$ cat config.mk
export PLATFORM = asap7
export DESIGN_NAME = booth_divider
export DESIGN_NICKNAME = d
export VERILOG_FILES = /design/src/rtl/booth_divider.sv
export SDC_FILE = /design/constraint.sdc
export NUM_CORES = 1
export LEC_CHECK = 0
export BUFFER_PORTS_ARGS = -buffer_cell BUFx2_ASAP7_75t_R
export CELL_PAD_IN_SITES_DETAIL_PLACEMENT = 1
export CELL_PAD_IN_SITES_GLOBAL_PLACEMENT = 1
export CORE_AREA = 1 1 12 12.2
export CORNER = BC
export CTS_CLUSTER_DIAMETER = 15
export DETAILED_ROUTE_END_ITERATION = 10
export DIE_AREA = 0 0 13 13.2
export GPL_ROUTABILITY_DRIVEN = 0
export PLACE_DENSITY_LB_ADDON = 0.1
export SETUP_SLACK_MARGIN = 10.0
export SKIP_CTS_REPAIR_TIMING = 1
export SYNTH_ARGS = -nofsm -noshare
export SYNTH_HDL_FRONTEND = slang
export SYNTH_SLANG_ARGS = --single-unit
$ cat constraint.sdc
# times in ps, capacitances in fF
create_clock -name clk -period 290 [get_ports clk]
set_clock_uncertainty 15 [all_clocks]
set_input_delay 58 -clock clk [delete_from_list [all_inputs] [get_ports clk]]
set_output_delay 58 -clock clk [all_outputs]
set_load 10 [all_outputs]
$ cat src/rtl/booth_divider.sv
// booth_divider: sequential signed restoring divider.
// Operands are converted to magnitudes on accept, divided one quotient bit per
// clock, then sign-corrected so that the quotient truncates toward zero and the
// remainder takes the sign of the dividend. Latency is fixed at WIDTH+1 edges
// (1 edge for a zero divisor), so callers can schedule around it statically.
module booth_divider #(
    parameter int WIDTH = 8
) (
    input  logic             clk,
    input  logic             rst_n,
    input  logic             start,
    input  logic [WIDTH-1:0] dividend,
    input  logic [WIDTH-1:0] divisor,
    output logic [WIDTH-1:0] quotient,
    output logic [WIDTH-1:0] remainder,
    output logic             busy,
    output logic             done,
    output logic             div_by_zero,
    output logic             ovf
);

    localparam int CW = $clog2(WIDTH + 1);

    typedef enum logic [1:0] {
        IDLE = 2'd0,
        CALC = 2'd1,
        FIX  = 2'd2
    } state_t;

    // Control and datapath state
    state_t           state_q,       state_d;
    logic             neg_quo_q,     neg_quo_d;     // quotient must be negated in FIX
    logic             neg_rem_q,     neg_rem_d;     // remainder must be negated in FIX
    logic             zero_q,        zero_d;        // current operation has divisor == 0
    logic             ovf_pend_q,    ovf_pend_d;    // current operation is MIN / -1
    logic [WIDTH-1:0] dvs_q,         dvs_d;         // |divisor|
    logic [WIDTH:0]   rem_q,         rem_d;         // partial remainder
    logic [WIDTH-1:0] dq_q,          dq_d;          // dividend shifting out / quotient shifting in
    logic [CW-1:0]    count_q,       count_d;

    // Registered outputs
    logic [WIDTH-1:0] quotient_q,    quotient_d;
    logic [WIDTH-1:0] remainder_q,   remainder_d;
    logic             busy_q,        busy_d;
    logic             done_q,        done_d;
    logic             div_by_zero_q, div_by_zero_d;
    logic             ovf_q,         ovf_d;

    // Helper values
    logic [WIDTH-1:0] dividend_mag;
    logic [WIDTH-1:0] divisor_mag;
    logic [WIDTH-1:0] min_val;
    logic [WIDTH:0]   shifted;
    logic [WIDTH:0]   trial;
    logic [WIDTH-1:0] rem_signed;

    // Magnitudes of the operands; |MIN| = 2^(WIDTH-1) is representable unsigned.
    assign dividend_mag = dividend[WIDTH-1] ? (~dividend + 1'b1) : dividend;
    assign divisor_mag  = divisor[WIDTH-1]  ? (~divisor  + 1'b1) : divisor;
    assign min_val      = {1'b1, {(WIDTH-1){1'b0}}};

    // One restoring step: bring the next dividend bit into the remainder and
    // try subtracting the divisor. Both operands are below 2^WIDTH, so the top
    // bit of the WIDTH+1-bit difference is a valid borrow/sign indicator.
    assign shifted = {rem_q[WIDTH-1:0], dq_q[WIDTH-1]};
    assign trial   = shifted - {1'b0, dvs_q};

    // Remainder with the dividend's sign applied (also reproduces the raw
    // dividend in the divide-by-zero case, where rem holds |dividend|).
    assign rem_signed = neg_rem_q ? (~rem_q[WIDTH-1:0] + 1'b1) : rem_q[WIDTH-1:0];

    // Next-state and next-output logic for the IDLE -> CALC -> FIX sequence.
    always_comb begin
        // NOTE: every signal gets a default before the case so no path leaves
        // it unassigned; an unassigned path in always_comb infers a latch.
        state_d       = state_q;
        neg_quo_d     = neg_quo_q;
        neg_rem_d     = neg_rem_q;
        zero_d        = zero_q;
        ovf_pend_d    = ovf_pend_q;
        dvs_d         = dvs_q;
        rem_d         = rem_q;
        dq_d          = dq_q;
        count_d       = count_q;
        quotient_d    = quotient_q;
        remainder_d   = remainder_q;
        busy_d        = busy_q;
        done_d        = 1'b0;
        div_by_zero_d = div_by_zero_q;
        ovf_d         = ovf_q;

        case (state_q)
            IDLE: begin
                if (start) begin
                    neg_quo_d     = dividend[WIDTH-1] ^ divisor[WIDTH-1];
                    neg_rem_d     = dividend[WIDTH-1];
                    zero_d        = (divisor == '0);
                    ovf_pend_d    = (dividend == min_val) && (divisor == '1);
                    dvs_d         = divisor_mag;
                    dq_d          = dividend_mag;
                    rem_d         = '0;
                    count_d       = CW'(WIDTH);
                    busy_d        = 1'b1;
                    div_by_zero_d = 1'b0;
                    ovf_d         = 1'b0;
                    if (divisor == '0) begin
                        // Keep |dividend| in rem so FIX can rebuild the dividend.
                        rem_d   = {1'b0, dividend_mag};
                        state_d = FIX;
                    end else begin
                        state_d = CALC;
                    end
                end
            end

            CALC: begin
                if (trial[WIDTH]) begin
                    rem_d = shifted;
                    dq_d  = {dq_q[WIDTH-2:0], 1'b0};
                end else begin
                    rem_d = trial;
                    dq_d  = {dq_q[WIDTH-2:0], 1'b1};
                end
                count_d = count_q - CW'(1);
                if (count_q == CW'(1)) begin
                    state_d = FIX;
                end
            end

            FIX: begin
                remainder_d = rem_signed;
                if (zero_q) begin
                    quotient_d    = '1;
                    div_by_zero_d = 1'b1;
                    ovf_d         = 1'b0;
                end else begin
                    // MIN / -1 naturally wraps to MIN here; only the flag differs.
                    quotient_d    = neg_quo_q ? (~dq_q + 1'b1) : dq_q;
                    div_by_zero_d = 1'b0;
                    ovf_d         = ovf_pend_q;
                end
                done_d  = 1'b1;
                busy_d  = 1'b0;
                state_d = IDLE;
            end

            default: begin
                state_d = IDLE;
                busy_d  = 1'b0;
            end
        endcase
    end

    // State and output registers; reset discards any in-flight operation.
    always_ff @(posedge clk or negedge rst_n) begin
        if (!rst_n) begin
            state_q       <= IDLE;
            neg_quo_q     <= 1'b0;
            neg_rem_q     <= 1'b0;
            zero_q        <= 1'b0;
            ovf_pend_q    <= 1'b0;
            dvs_q         <= '0;
            rem_q         <= '0;
            dq_q          <= '0;
            count_q       <= '0;
            quotient_q    <= '0;
            remainder_q   <= '0;
            busy_q        <= 1'b0;
            done_q        <= 1'b0;
            div_by_zero_q <= 1'b0;
            ovf_q         <= 1'b0;
        end else begin
            // NOTE: non-blocking assignments so every flop samples the values
            // from before this edge, independent of statement order.
            state_q       <= state_d;
            neg_quo_q     <= neg_quo_d;
            neg_rem_q     <= neg_rem_d;
            zero_q        <= zero_d;
            ovf_pend_q    <= ovf_pend_d;
            dvs_q         <= dvs_d;
            rem_q         <= rem_d;
            dq_q          <= dq_d;
            count_q       <= count_d;
            quotient_q    <= quotient_d;
            remainder_q   <= remainder_d;
            busy_q        <= busy_d;
            done_q        <= done_d;
            div_by_zero_q <= div_by_zero_d;
            ovf_q         <= ovf_d;
        end
    end

    assign quotient    = quotient_q;
    assign remainder   = remainder_q;
    assign busy        = busy_q;
    assign done        = done_q;
    assign div_by_zero = div_by_zero_q;
    assign ovf         = ovf_q;

endmodule
==> impl_metrics.env <==
export IMPL_r2r_start="dvs_q[0]$_DFFE_PN0P_"
export IMPL_die_w_um=13
export IMPL_synth_most_common_cell="DFFASRHQNx1"
export IMPL_avgViaCountPerCell=6.53
export IMPL_synth_top_area_share_pct=39.6
export IMPL_fin_crit_sh_pct=98.1
export IMPL_fp_dieH_um=13.2
export IMPL_final_nets=488
export IMPL_outcome="complete, no violations"
export IMPL_cp_data_arrival_time_ps=301
export IMPL_cp_start_kind="flip-flop"
export IMPL_pin_count=39
export IMPL_drt_first_pass_iters=3
export IMPL_crit_path_start="dvs_q[0]$_DFFE_PN0P_"
export IMPL_regArea_um2=20.5
export IMPL_drc=0
export IMPL_tightest_slew_ps=123
export IMPL_drive_above_1_share_pct=35.6
export IMPL_syn_area_per_cell_um2=0.141
export IMPL_critPathKind="flip-flop to flip-flop"
export IMPL_max_cap_violations=0
export IMPL_layout_core_utilization_pct=49.9
export IMPL_drv_slew=0
export IMPL_max_vdd_ir_drop_mv=12.7
export IMPL_synth_seq_cells=54
export IMPL_slew_limit_headroom_pct=61.5
export IMPL_n_antenna_cell=0
export IMPL_cts_root_buf="BUFx4"
export IMPL_antenna_left=0
export IMPL_finalSetupViolCount=0
export IMPL_synth_commonest_cells="DFFASRHQNx1 (54), INVx1 (43), AO21x1 (34)"
export IMPL_synth_area_um2=51.7
export IMPL_n_fill_cell=855
export IMPL_crit_required_ps=307
export IMPL_timing_final_hold_violations=0
export IMPL_clkTransAtPathRegs_ps=23
export IMPL_start_util_pct=42.6
export IMPL_grt_start_max_net_pins=36
export IMPL_min_period_ps=284
export IMPL_core_area_um2=121
export IMPL_hold_path_class="input pin to async pin"
export IMPL_rows=41
export IMPL_rsz0062_at_grt="true"
export IMPL_synth_area_leaders="DFFASRHQNx1 (40%), XNOR2x2 (8.1%), OA21x2 (6.1%), AO21x1 (5.7%), INVx1 (3.6%)"
export IMPL_h_tree_depth=2
export IMPL_clock_sinks=54
export IMPL_leakagePower_nw=32.0
export IMPL_routedWlPerCell_um=1.91
export IMPL_end_kind="flip-flop"
export IMPL_grt_pass1_wl_um=1760
export IMPL_setup_tns_ps=0
export IMPL_synth_cell_types=37
export IMPL_grt_pass1_vias=3569
export IMPL_syn_instance_count=368
export IMPL_yosysWarnings=1
export IMPL_fp_dieArea_um2=172
export IMPL_yosysTopAreaCell="DFFASRHQNx1"
export IMPL_grt_usage_pct=7.88
export IMPL_place_ws_ps=4.27
export IMPL_clk_latency_ps=46
export IMPL_max_freq_mhz=3520
export IMPL_cts_buffer_depth=2
export IMPL_cts_tree="done"
export IMPL_cts_made_buffers=5
export IMPL_multi_input_area_um2=27.5
export IMPL_post_dp_cell_area_um2=59.2
export IMPL_design_area_um2=60.6
export IMPL_synth_async_sr_flop_share_pct=100
export IMPL_drt_iter0_markers=54
export IMPL_wirelength_um=1050
export IMPL_yosysSeqAreaShare_pct=39.6
export IMPL_powerDensity_nw_per_um2=36800
export IMPL_synthToLayoutAreaGrowth_pct=17.1
export IMPL_crit_fanout=6
export IMPL_grt_overflow=0
export IMPL_finalWorstSetupSlack_ps=5.61
export IMPL_dpl_hpwl_um=838
export IMPL_synthFlopType="DFFASRHQNx1"
export IMPL_num_vias=3600
export IMPL_io_buffer_count=38
cell families after synthesis:
| kind of cell | Yosys count | synth area share (%) |
|---|---|---|
| AO/OA/AOI/OAI | 118 | 25.2 |
| AND/OR/NAND/NOR | 87 | 15.1 |
| buffers and inverters | 67 | 7.50 |
| flip-flops | 54 | 39.6 |
| XOR/XNOR | 34 | 10.6 |
| adder cells (fa/ha/maj) | 7 | 1.92 |
| other | 1 | 0.0845 |
routing by layer:
metal	wire length (um)	vias up	track usage [%]
M2	417	2045	18.0
M7	0	-	0
M1	-	1382	-
M3	541	149	16.5
M5	24	0	1.91
M6	0	0	0
M4	69	24	1.91
state kept, by name, indices dropped and copies added (netlist names), 2 cells and up:
register and flops:
remainder 8, count_q 4, rem_q 8, quotient 8, state_q 2, dvs_q 8
dq_q 8
critical path: stages (launching register included):
cell and delay [ps]:
DFFASRHQNx1 46, INVx1 11, AND2x2 18, FAx1 18, MAJx2 25, OA211x2 27, OA31x2 22, XOR2x2 29
OR4x2 32, AO32x1 21, INVx1 6
through the flow:
stage	cells	hold slack (ps)	power [mW]
after global placement	540	23.1	2.02
final	551	12.4	2.23
after global routing	551	13.2	2.31
after floorplan	421	21.5	1.85
after detailed placement	540	23.4	2.03
after CTS	548	16.5	2.20
cells in the final DEF (no fill, tap or decap), types with 2 or more instances in the layout:
cell,instances
OA211x2,3
AO32x1,5
XNOR2x1,3
AO221x1,2
AOI21x1,11
NAND2x1,19
DFFASRHQNx1,54
AO21x1,34
OA21x2,31
AO22x1,2
OR4x1,4
XNOR2x2,26
BUFx4,5
AND3x1,15
XOR2x2,5
BUFx3,22
INVx1,43
MAJx2,6
OAI21x1,14
NOR2x1,9
INVx2,2
AOI22x1,10
TIEHIx1,54
AND4x1,4
OR2x2,5
AND2x2,15
OAI22x1,3
OR3x1,13
BUFx2,38
layout make-up:
class	count	area share, %
Multi-Input combinational cell	247	45.4
Sequential cell	54	33.8
Timing Repair Buffer	61	7.99
Tap cell	82	3.95
Tie cell	54	3.90
Inverter	45	3.30
Clock buffer	7	1.52
Clock inverter	1	0.144
power breakdown:
group,switching (mW),internal [mW]
sequential,0.131,0.455
combinational,0.740,0.726
clock,0.0932,0.0829
path summary, 6_finish.rpt:
path / cells after the start / end / slack, ps
worst min register to register: 1 / quotient[6]$_DFFE_PN0P_ / 23
max in group asynchronous: 2 / remainder[7]$_DFFE_PN0P_ / 186
worst min-delay path: 1 / count_q[2]$_DFFE_PN0P_ / 12
worst max-delay path: 10 / rem_q[3]$_DFFE_PN0P_ / 6
min in group clk: 2 / dvs_q[0]$_DFFE_PN0P_ / 17
worst max register to register: 10 / rem_q[3]$_DFFE_PN0P_ / 6
Power figures use the tool's default switching activity.
